File: src/rtl/mux4_rr_arbiter.sv
// mux4_rr_arbiter: round-robin 4:1 arbiter with lock cap feeding a valid/ready output register
module mux4_rr_arbiter #(
  parameter int WIDTH    = 4,
  parameter int MAX_LOCK = 4
) (
  input  logic             clk,
  input  logic             rst_n,
  input  logic [3:0]       req,
  input  logic [WIDTH-1:0] d0,
  input  logic [WIDTH-1:0] d1,
  input  logic [WIDTH-1:0] d2,
  input  logic [WIDTH-1:0] d3,
  input  logic             lock,
  output logic [3:0]       gnt,
  output logic             out_valid,
  input  logic             out_ready,
  output logic [WIDTH-1:0] out_data,
  output logic [1:0]       out_sel
);
  localparam int CW = $clog2(MAX_LOCK + 1);
  localparam logic [CW-1:0] CAP = CW'(MAX_LOCK - 1);
  typedef enum logic {EMPTY, FULL} state_t;
  state_t state_q, state_d;
  logic [1:0] last_q, last_d, sel_q, sel_d, rr, win;
  logic [WIDTH-1:0] data_q, data_d, dsel;
  logic [CW-1:0] cnt_q, cnt_d;
  logic can_load, hold, load;
  always_comb begin
    rr = last_q;
    for (int k = 4; k >= 1; k--)
      if (req[last_q + 2'(k)]) rr = last_q + 2'(k);
    hold = lock && req[last_q] && cnt_q < CAP;
    win = hold ? last_q : rr;
    can_load = state_q == EMPTY || out_ready;
    load = rst_n && can_load && |req;
    gnt = load ? 4'b0001 << win : 4'b0000;
    dsel = win == 2'd0 ? d0 : win == 2'd1 ? d1 : win == 2'd2 ? d2 : d3;
    state_d = load ? FULL : out_ready ? EMPTY : state_q;
    data_d = load ? dsel : data_q;
    sel_d = load ? win : sel_q;
    last_d = load ? win : last_q;
    cnt_d = !load ? cnt_q : (lock && win == last_q) ? (cnt_q == CAP ? cnt_q : cnt_q + 1'b1) : '0;
  end
  always_ff @(posedge clk or negedge rst_n) begin
    if (!rst_n) begin
      state_q <= EMPTY;
      data_q <= '0;
      sel_q <= '0;
      last_q <= 2'd3;
      cnt_q <= '0;
    end else begin
      state_q <= state_d;
      data_q <= data_d;
      sel_q <= sel_d;
      last_q <= last_d;
      cnt_q <= cnt_d;
    end
  end
  assign out_valid = state_q == FULL;
  assign out_data = data_q;
  assign out_sel = sel_q;
endmodule
File: config.mk
export PLATFORM = ihp-sg13g2
export DESIGN_NAME = mux4_rr_arbiter
export DESIGN_NICKNAME = d
export VERILOG_FILES = /design/src/rtl/mux4_rr_arbiter.sv
export SDC_FILE = /design/constraint.sdc
export NUM_CORES = 1
export LEC_CHECK = 0
export BUFFER_PORTS_ARGS = -buffer_cell sg13g2_buf_2
export CAP_MARGIN = 20
export CORE_AREA = 30 30 93 96
export CTS_BUF_LIST = sg13g2_buf_2 sg13g2_buf_4 sg13g2_buf_8
export CTS_CLUSTER_SIZE = 4
export DETAILED_ROUTE_END_ITERATION = 12
export DIE_AREA = 0 0 123 126
export GPL_ROUTABILITY_DRIVEN = 0
export MAX_ROUTING_LAYER = Metal4
export PLACE_DENSITY = 0.7
export SLEW_MARGIN = 20
export SYNTH_ARGS = -nofsm -noshare
export SYNTH_HDL_FRONTEND = slang
export SYNTH_SLANG_ARGS = --single-unit
File: constraint.sdc
create_clock -name clk -period 1.56 [get_ports clk]
set_clock_uncertainty 0.1 [all_clocks]
set_input_delay 0 -clock clk [delete_from_list [all_inputs] [get_ports clk]]
set_output_delay 0 -clock clk [all_outputs]
set_load 0.05 [all_outputs]
==> metrics.md, run 1 <==
| Metric | Value |
|---|---|
| Worst setup path class | `flop to output pin` |
| Synthesized Nets | `116` |
| Synth area leader | `dfrbpq_1` |
| Num CTS Buffers | `3` |
| Share of layout cells above drive strength 1 | `33.3%` |
| Syn Area/Cell | `16.5 µm²` |
| Worst Setup EP | `gnt[2]` |
| Metal2 WL | `2.02 mm` |
| First-pass GRT wire length | `5.52 mm` |
| H-tree depth | `1` |
| Tcrit/Tclk final | `94.9%` |
| Clk pwr share | `5.5%` |
| Critical Path Start Type | `flop` |
| First-iteration detailed-routing DRC count | `36` |
| RR Endpoint | `out_data[3]` |
| Buffers on Ports | `34` |
| CP required | `1460 ps` |
| Max-Cap Viols | `0` |
| Dpl cell area | `1820 µm²` |
| Core ar. | `4010 µm²` |
| Final net count | `170` |
| Rows | `17` |
| Max-fanout violation count | `0` |
| Design area | `2030 µm²` |
| Tmin final | `1480 ps` |
| Antenna violations before repair | `0` |
| Synth cell types | `27` |
| Pre-CTS setup slack | `42.5 ps` |
| Worst path cell trace | `nand2b_1, a21oi_1, a22oi_1, nand4_1, xor2_1, buf_4, buf_8, nor3_2, buf_4` |
| Vias in the first global route | `847` |
| DIE AREA | `15500 µm²` |
| DRC | `0` |
| Max-slew violations | `0` |
| Area share of the largest cell type after synthesis | `38.8%` |
| Final hold violation count | `0` |
| Endpoint arrival time on the critical path | `1380 ps` |
| Number of clock sinks | `12` |
| Share of the yosys chip area belonging to registers | `38.8%` |
| Flop-to-flop setup slack | `110 ps` |
| Main flop type after synthesis | `dfrbpq_1` |
| CTS tree | `built` |
| IO Pins | `35` |
| Setup ws final | `80.0 ps` |
| Psw | `0.645 mW` |
| GR Overflow Total | `0` |
| Highest-delay cell along the critical path | `dfrbpq_2` |
| Slowest Stage Delay on Critical Path | `220 ps` |
| Reg clk slew, reported paths | `70 ps` |
| Hold path depth | `3` |
| Vias/cell | `5.68` |
| Net Sw Frac | `35.6%` |
| Chip width | `123 µm` |
| Buf/Inv on CP | `3` |
| Number of antenna diodes | `0` |
| Status | `finished clean` |
| Leakage | `137 nW` |
| P_int | `1.17 mW` |
| CTS Root Buffer Type | `buf_2` |
| GRT Total Usage | `4.48%` |
| Routed len/inst | `26.8 µm` |
| Largest net degree at the start of global routing | `9` |
| Worst-Skew Late Latency | `170 ps` |
| Antenna viol nets, final | `0` |
| Clk buf depth | `2` |
| Setup crit start | `last_q[1]` |
| Slew margin rel. | `91.3%` |
| Worst Setup End Kind | `output pin` |
| Crit-path max FO | `6` |
| Most frequent CP cell | `buf_4` |
| Gate power share | `59.5%` |
| Slew at the pin with the worst max-slew slack | `217 ps` |
| Cells after DPL | `129` |
| Die Ht | `126 µm` |
| Fin Hold WS | `77.4 ps` |
| WL final | `3.86 mm` |
| Post-Synthesis Cells | `92` |
| Cell area after synthesis | `1520 µm²` |
| Worst ir drop on vdd | `6.27 mV` |
| Total power | `1.81 mW` |
| Pwr dens | `894 nW/µm²` |
| Delay-heaviest family, CP | `buffers and inverters` |
| Area growth syn-to-layout | `33.6%` |
| Metal3 WL | `1.79 mm` |
| Drt pass-1 iters | `4` |
| HPWL after DPL | `3.17 mm` |
| N_taps | `0` |
| Top cells by area, synth | `dfrbpq_1 (39%), mux4_1 (10%), mux2_1 (7.2%)` |
| Critical Path Stages | `9` |
| Flop pwr share | `35.1%` |
| Max Fclk | `676 MHz` |
| Final non-filler cell total | `144` |
| R2R cell count | `8` |
| Initial core utilization | `37.8%` |
| HP Class | `input port to flop` |
| Final setup fails | `0` |
| FF+latch count, synth | `12` |
| DR WL Metal4 | `50 µm` |
| Crit Reg-Reg Startpoint | `last_q[0]` |
| Ys Warns | `1` |
| Via count | `818` |
-- power by group through the flow --
stage	sequential [mW]	clock, mW	combinational (mW)
4_1_cts	0.639	0.100	0.949
3_5_place_dp	0.642	0	0.915
5_1_grt	0.645	0.110	1.14
6_report	0.635	0.0991	1.08
2_1_floorplan	0.752	0	0.627
3_3_place_gp	0.640	0	0.893
-- cells in the mapped netlist, drive strengths merged (2+ instances only) --
cell	number
dfrbpq	12
a21oi	7
nor3	3
nand2	6
o21ai	8
nor2	8
mux4	4
and3	2
nand4	2
nor2b	3
a21o	2
inv	5
or2	3
buf	4
mux2	6
nand2b	5
and2	5
a22oi	2
nand3	2
-- through the flow --
step / utilization (%) / TNS, ps
after floorplan: - / 0
after global placement: 45.3 / 0
after detailed placement: 45.3 / 0
after CTS: 48.0 / 0
after global routing: 50.5 / -19.4
final: 50.5 / 0
-- layout make-up --
cell class | count | area (µm²)
clock buffers | 3 | 27.2
fillers | 241 | 1980
inverters | 5 | 27.2
multi-input cells | 71 | 851
flip-flops and latches | 12 | 591
repair buffers | 53 | 530
-- sequential cells by signal (all words and copies together) (netlist names) --
name,cells
out_sel,2
cnt_q,3
out_data,4
last_q,2
out_valid,1
-- worst register-to-register path: cells and delay by family, from the launching register on --
kind	cells	stage delay, ps
XOR/XNOR	1	110
flip-flops	1	210
AND/OR/NAND/NOR	2	220
buffers and inverters	2	210
multiplexers	2	350
AO/OA/AOI/OAI	1	130
-- cell usage in the layout (no fill, tap or decap), types with 4 or more instances in the layout --
cell	count
o21ai_1	8
mux4_1	4
buf_1	13
inv_1	5
buf_2	34
buf_4	4
and2_1	5
nand2b_1	5
nand2_1	5
a21oi_1	7
mux2_1	6
nor2_1	6
dfrbpq_1	10
-- worst min-delay path by stage --
stage                     startpoint     endpoint  slack [ps]
after floorplan                rst_n     cnt_q[0]          -3
after global placement          lock     cnt_q[0]         100
after detailed placement        lock     cnt_q[2]         100
after CTS                      d0[0]  out_data[0]          80
after global routing           d3[1]  out_data[1]          70
final                          d3[1]  out_data[1]          80
-- layer usage --
| metal | GRT usage, % | share of wire [%] |
|---|---|---|
| Metal2 | 7.41 | 52 |
| Metal4 | 0 | 1.3 |
| Metal5 | - | 0 |
| Metal3 | 5.65 | 46 |
-- timing repair --
item                       in CTS  in global routing
pin swaps                       1                  4
setup buffers                   1                  8
setup endpoints to repair       3                  5
hold buffers                    3                  0
gates resized for setup         4                  7
hold endpoints to repair        8                  0
-- cell families (layout without fill, tap and decap cells) --
logic type	Yosys count	in the layout	share of synthesized area, %
xor gates and xnor gates	1	1	0.957
buffers and inverters	9	61	6.34
and+or+nand+nor	40	40	23.7
muxes	10	10	17.2
AOI/OAI and AO/OA	20	20	13.0
DFF	12	12	38.8
Power figures use the tool's default switching activity.
==> run 2, diff against run 1 <==
==> config.mk (replaced) <==
export PLATFORM = ihp-sg13g2
export DESIGN_NAME = mux4_rr_arbiter
export DESIGN_NICKNAME = d
export VERILOG_FILES = /design/src/rtl/mux4_rr_arbiter.sv
export SDC_FILE = /design/constraint.sdc
export NUM_CORES = 1
export LEC_CHECK = 0
export CAP_MARGIN = 20
export CELL_PAD_IN_SITES_DETAIL_PLACEMENT = 1
export CELL_PAD_IN_SITES_GLOBAL_PLACEMENT = 1
export CORE_MARGIN = 30
export CORE_UTILIZATION = 27
export CTS_BUF_LIST = sg13g2_buf_2 sg13g2_buf_4 sg13g2_buf_8
export CTS_CLUSTER_SIZE = 4
export DETAILED_ROUTE_END_ITERATION = 12
export DONT_BUFFER_PORTS = 1
export GPL_ROUTABILITY_DRIVEN = 0
export MAX_ROUTING_LAYER = Metal4
export PLACE_DENSITY = 0.56
export SLEW_MARGIN = 20
export SYNTH_ARGS = -nofsm -noshare
export SYNTH_HDL_FRONTEND = slang
export SYNTH_SLANG_ARGS = --single-unit
==> metrics.md, run 2 (same netlist as run 1, synthesis figures left out) <==
| Metric | Value |
|---|---|
| Tcrit/Tclk final | `94.9% (about the same)` |
| CP required | `1520 ps (+60 ps)` |
| Drt pass-1 iters | `3 (-1)` |
| Slowest Stage Delay on Critical Path | `230 ps (about the same)` |
| CTS Root Buffer Type | `buf_4` |
| Largest net degree at the start of global routing | `13 (+4)` |
| Area growth syn-to-layout | `21.9%` |
| Chip width | `135 µm (+9.7%)` |
| Highest-delay cell along the critical path | `mux4_1` |
| Number of antenna diodes | `0 (unchanged)` |
| RR Endpoint | `out_data[3]` |
| First-iteration detailed-routing DRC count | `43 (+19%)` |
| Antenna viol nets, final | `0 (unchanged)` |
| Worst path cell trace | `nand2b_1, a21oi_2, a22oi_1, nand4_1, xor2_1, buf_4, mux4_1, mux2_1` |
| HP Class | `input port to flop` |
| Leakage | `220 nW (+61%)` |
| HPWL after DPL | `3.16 mm (-0.50%)` |
| Vias/cell | `6.36 (+12%)` |
| CTS tree | `built` |
| Max reg flops | `4 (unchanged)` |
| Crit Reg-Reg Startpoint | `last_q[1]` |
| DIE AREA | `18200 µm² (+18%)` |
| Flop-to-flop setup slack | `80 ps (-30 ps)` |
| WL final | `3.94 mm (+2.2%)` |
| Slew margin rel. | `89.4% (-2.0 points)` |
| Clk buf depth | `2 (unchanged)` |
| Setup ws final | `79.1 ps (-0.904 ps)` |
| Max-Cap Viols | `0 (unchanged)` |
| Max-slew violations | `0 (unchanged)` |
| First-pass GRT wire length | `5.70 mm (+3.1%)` |
| Max-fanout violation count | `0 (unchanged)` |
| Hold path depth | `2 (-1)` |
| Core ar. | `5340 µm² (+33%)` |
| IO Pins | `35 (unchanged)` |
| Rows | `19 (+2)` |
| Tmin final | `1480 ps (+0.904 ps)` |
| DRC | `0 (unchanged)` |
| RSZ-0062 raised after global routing | `true` |
| N_taps | `0 (unchanged)` |
| Total power | `1.78 mW (-1.9%)` |
| Worst Hold Launch | `d0[0]` |
| Die Ht | `135 µm (+7.1%)` |
| Fin Hold WS | `7.30 ps (-70.1 ps)` |
| Worst Setup End Kind | `flop` |
| Initial core utilization | `28.4% (-9.4 points)` |
| Worst-Skew Late Latency | `170 ps (about the same)` |
| Num CTS Buffers | `3 (unchanged)` |
| Layout Utilization | `34.6% (-16 points)` |
| Endpoint arrival time on the critical path | `1440 ps (+60 ps)` |
| Delay-heaviest family, CP | `multiplexers` |
| GR Overflow Total | `0 (unchanged)` |
| GRT Total Usage | `4.07% (-0.41 points)` |
| Reg clk slew, reported paths | `50 ps (-20 ps)` |
| Crit-path max FO | `7 (+1)` |
| H-tree depth | `1 (unchanged)` |
| Buf/Inv on CP | `1 (-2)` |
| Number of clock sinks | `12 (unchanged)` |
| Status | `finished clean` |
| Slew at the pin with the worst max-slew slack | `267 ps (+50.0 ps)` |
| Worst setup path class | `flop to flop` |
| Antenna violations before repair | `0 (unchanged)` |
| Critical Path Start Type | `flop` |
| Commonest non-fill, non-tap cells in the layout | `buf_1 (14), dfrbpq_1 (10), o21ai_1 (8)` |
| Pwr dens | `961 nW/µm² (+7.5%)` |
| Commonest non-fill, non-tap cell in the layout | `buf_1` |
| Via count | `750 (-8.3%)` |
| R2R cell count | `8 (unchanged)` |
| Buffers on Ports | `0 (-100%)` |
| Max Fclk | `675 MHz (about the same)` |
| Final setup fails | `0 (unchanged)` |
| Hold Path End | `out_data[0]` |
| Final net count | `144 (-15%)` |
| Design area | `1850 µm² (-8.8%)` |
| Worst ir drop on vdd | `6.87 mV (+9.6%)` |
| Vias in the first global route | `783 (-7.6%)` |
| Share of layout cells above drive strength 1 | `16.9% (-16 points)` |
| Pre-CTS setup slack | `39.1 ps (-3.39 ps)` |
| Routed len/inst | `33.4 µm (+25%)` |
| Final hold violation count | `0 (unchanged)` |
| Dpl cell area | `1620 µm² (-11%)` |
-- run 2: power by group --
part           switching (mW)  total [mW]  internal, mW
clock network          0.0690       0.140        0.0709
registers               0.190       0.776         0.586
logic                   0.372       0.861         0.489
-- run 2: area by class of cell --
| cell class | count | area, µm² |
|---|---|---|
| fill | 385 | 3490 |
| inverter | 5 | 27.2 |
| sequential | 12 | 591 |
| timing repair buffer | 27 | 334 |
| multi-input combinational | 71 | 853 |
| clock buffer | 3 | 43.5 |
-- run 2: layer usage --
layer | vias up | track usage, % | routed length, µm | part of all wire, %
Metal5 | - | - | 0 | 0
Metal4 | 0 | 0 | 0 | 0
Metal3 | 0 | 4.81 | 1730 | 44
Metal2 | 360 | 7.18 | 2210 | 56
Metal1 | 390 | - | - | -
-- run 2: worst max-delay path by stage --
| stage | slack, ps | depth (start not counted) | endpoint | from |
|---|---|---|---|---|
| final | 80 | 8 | out_data[3] | last_q[1] |
| after global routing | -20 | 10 | gnt[3] | last_q[1] |
| after CTS | 20 | 8 | out_data[3] | last_q[0] |
| after detailed placement | 40 | 8 | out_data[1] | last_q[0] |
| after global placement | 70 | 8 | out_data[3] | last_q[1] |
| after floorplan | 110 | 7 | gnt[2] | last_q[0] |
-- run 2: stage by stage --
stage / std cells / TNS (ps)
final: 118 / 0
after global routing: 118 / -78.0
after CTS: 109 / 0
after detailed placement: 102 / 0
after global placement: 102 / 0
after floorplan: 92 / 0
-- run 2: timing repair --
action,4_1_cts,5_1_grt
setup buffers,0,7
gates resized for setup,5,5
setup endpoints to repair,4,5
hold buffers,5,0
hold endpoints to repair,16,0
pin swaps,2,6
==> run 3, diff against run 2 <==
--- a/config.mk
+++ b/config.mk
@@ -16,8 +16,7 @@
 export DONT_BUFFER_PORTS = 1
 export GPL_ROUTABILITY_DRIVEN = 0
 export MAX_ROUTING_LAYER = Metal4
-export PLACE_DENSITY = 0.56
-export SLEW_MARGIN = 20
+export PLACE_DENSITY = 0.47
 export SYNTH_ARGS = -nofsm -noshare
 export SYNTH_HDL_FRONTEND = slang
 export SYNTH_SLANG_ARGS = --single-unit
==> constraint.sdc (replaced) <==
create_clock -name clk -period 1.6 [get_ports clk]
set_clock_uncertainty 0.1 [all_clocks]
set_input_delay 0 -clock clk [delete_from_list [all_inputs] [get_ports clk]]
set_output_delay 0 -clock clk [all_outputs]
set_load 0.05 [all_outputs]
==> metrics.md, run 3 (same netlist as run 1, synthesis figures left out) <==
| Metric | Value |
|---|---|
| Status | `finished clean` |
| Initial core utilization | `28.4% (unchanged)` |
| Max reg flops | `4 (unchanged)` |
| Max Fclk | `667 MHz` |
| Design area | `1810 µm² (-2.3%)` |
| Commonest non-fill, non-tap cells in the layout | `dfrbpq_1 (11), o21ai_1 (8), nor2_1 (7), a21oi_1 (7)` |
| Crit Reg-Reg Startpoint | `last_q[1]` |
| Tmin final | `1500 ps` |
| Chip width | `135 µm (unchanged)` |
| First-pass GRT wire length | `5.73 mm (+0.63%)` |
| RR Endpoint | `out_data[2]` |
| Leakage | `223 nW (+1.0%)` |
| Pre-CTS setup slack | `75.0 ps (+35.9 ps)` |
| RSZ-0062 raised after global routing | `false` |
| Worst path cell trace | `mux2_1, and3_2, nand2_2, nand4_1, xor2_1, buf_8, buf_4, nor3_2, buf_8` |
| DRC | `0 (unchanged)` |
| Final hold violation count | `0 (unchanged)` |
| Slowest Stage Delay on Critical Path | `210 ps (-20 ps)` |
| GRT Total Usage | `4.20% (+0.13 points)` |
| Pwr dens | `942 nW/µm² (-2.0%)` |
| Crit-path max FO | `6 (-1)` |
| Antenna violations before repair | `0 (unchanged)` |
| Max-slew violations | `0 (unchanged)` |
| CTS tree | `built` |
| Max-fanout violation count | `0 (unchanged)` |
| GR Overflow Total | `0 (unchanged)` |
| Largest net degree at the start of global routing | `13 (unchanged)` |
| CP required | `1500 ps (-20 ps)` |
| Slew margin rel. | `89.7% (+0.39 points)` |
| Worst ir drop on vdd | `3.76 mV (-45%)` |
| Flop-to-flop setup slack | `110 ps (+30 ps)` |
| Slew at the pin with the worst max-slew slack | `257 ps (-9.68 ps)` |
| Via count | `701 (-6.5%)` |
| Vias/cell | `6.32 (-0.64%)` |
| Clk buf depth | `2 (unchanged)` |
| Highest-delay cell along the critical path | `dfrbpq_2` |
| Fill cell count | `387 (+0.52%)` |
| Dpl cell area | `1610 µm² (-1.1%)` |
| Drt pass-1 iters | `4 (+1)` |
| Core ar. | `5340 µm² (unchanged)` |
| Critical Path Start Type | `flop` |
| Number of clock sinks | `12 (unchanged)` |
| Endpoint arrival time on the critical path | `1400 ps (-40 ps)` |
| Fin Hold WS | `8.05 ps (+0.747 ps)` |
| Reg clk slew, reported paths | `40 ps (about the same)` |
| Final setup fails | `0 (unchanged)` |
| Tcrit/Tclk final | `93.7%` |
| Area growth syn-to-layout | `19.1%` |
| WL final | `3.96 mm (+0.56%)` |
| Rows | `19 (unchanged)` |
| First-iteration detailed-routing DRC count | `38 (-12%)` |
| Setup ws final | `100 ps (+21.1 ps)` |
| Vias in the first global route | `809 (+3.3%)` |
| Share of layout cells above drive strength 1 | `16.2% (-0.73 points)` |
| CTS Root Buffer Type | `buf_4` |
| Antenna viol nets, final | `0 (unchanged)` |
| IO Pins | `35 (unchanged)` |
| DIE AREA | `18200 µm² (unchanged)` |
| Delay-heaviest family, CP | `simple AND/OR/NAND/NOR gates` |
| Commonest non-fill, non-tap cell in the layout | `dfrbpq_1` |
| Number of antenna diodes | `0 (unchanged)` |
| Die Ht | `135 µm (unchanged)` |
| Most frequent CP cell | `buf_8` |
| Worst Setup End Kind | `output pin` |
| Setup TNS Final | `0 ps (unchanged)` |
| Final net count | `137 (-4.9%)` |
| Num CTS Buffers | `3 (unchanged)` |
| Routed len/inst | `35.7 µm (+6.9%)` |
| Max-Cap Viols | `0 (unchanged)` |
| Buffers on Ports | `0 (unchanged)` |
| HPWL after DPL | `3.09 mm (-2.1%)` |
| Hold Path End | `out_data[0]` |
| Worst-Skew Late Latency | `170 ps (about the same)` |
| Worst Hold Launch | `d0[0]` |
| R2R cell count | `8 (unchanged)` |
| N_taps | `0 (unchanged)` |
| HP Class | `input port to flop` |
| Worst setup path class | `flop to output pin` |
| H-tree depth | `1 (unchanged)` |
| Hold path depth | `2 (unchanged)` |
| Buf/Inv on CP | `3 (+2)` |
[run 3: cell types whose count changed in the layout (fill, tap and decap cells not counted), sizes merged]
cell         previous run  this run
dlygate4sd3             5         6
buf                    25        17
[run 3: worst max-delay path by stage]
| stage | cells past startpoint | slack [ps] | endpoint | from |
|---|---|---|---|---|
| finish | 9 | 100 | gnt[2] | last_q[0] |
| global route | 9 | 6 | gnt[2] | last_q[0] |
| detailed placement | 8 | 80 | out_data[3] | last_q[0] |
| floorplan | 7 | 150 | gnt[2] | last_q[0] |
| CTS | 9 | 30 | gnt[2] | last_q[0] |
| global placement | 7 | 80 | out_data[2] | last_q[0] |
[run 3: what timing repair did]
item                                   in CTS  in global routing
setup buffers                               1                  0
gates cloned                                0                  0
resized for setup                           3                  4
hold buffers                                6                  0
endpoints found under the hold margin      18                  0
setup endpoints to repair                   4                  4
pin swaps                                   0                  2
[run 3: area by class of cell]
class	instances	area [µm²]	share of cell area, %
Clock buffer	3	43.5	2.41
Inverter	5	27.2	1.51
Multi-Input combinational cell	71	847	46.9
Sequential cell	12	590	32.6
Timing Repair Buffer	20	299	16.6
[run 3: power breakdown]
group | total [mW] | switching, mW | internal, mW
logic | 0.822 | 0.351 | 0.472
clock network | 0.132 | 0.0631 | 0.0690
registers | 0.749 | 0.179 | 0.570
total | 1.70 | 0.593 | 1.11
[run 3: per-stage QoR]
step                power, mW  cells  utilization (%)
floorplan                1.34     92                -
global placement         1.52     99             30.1
detailed placement       1.53     99             30.1
CTS                      1.69    109             33.1
global route             1.80    111             33.8
finish                   1.70    111             33.8
[run 3: routing by layer]
layer	vias to the layer above	global-route usage [%]	wire length, µm
Metal1	378	-	-
Metal2	321	7.69	2250
Metal3	2	4.75	1710
Metal4	0	0	5
Metal5	-	-	0
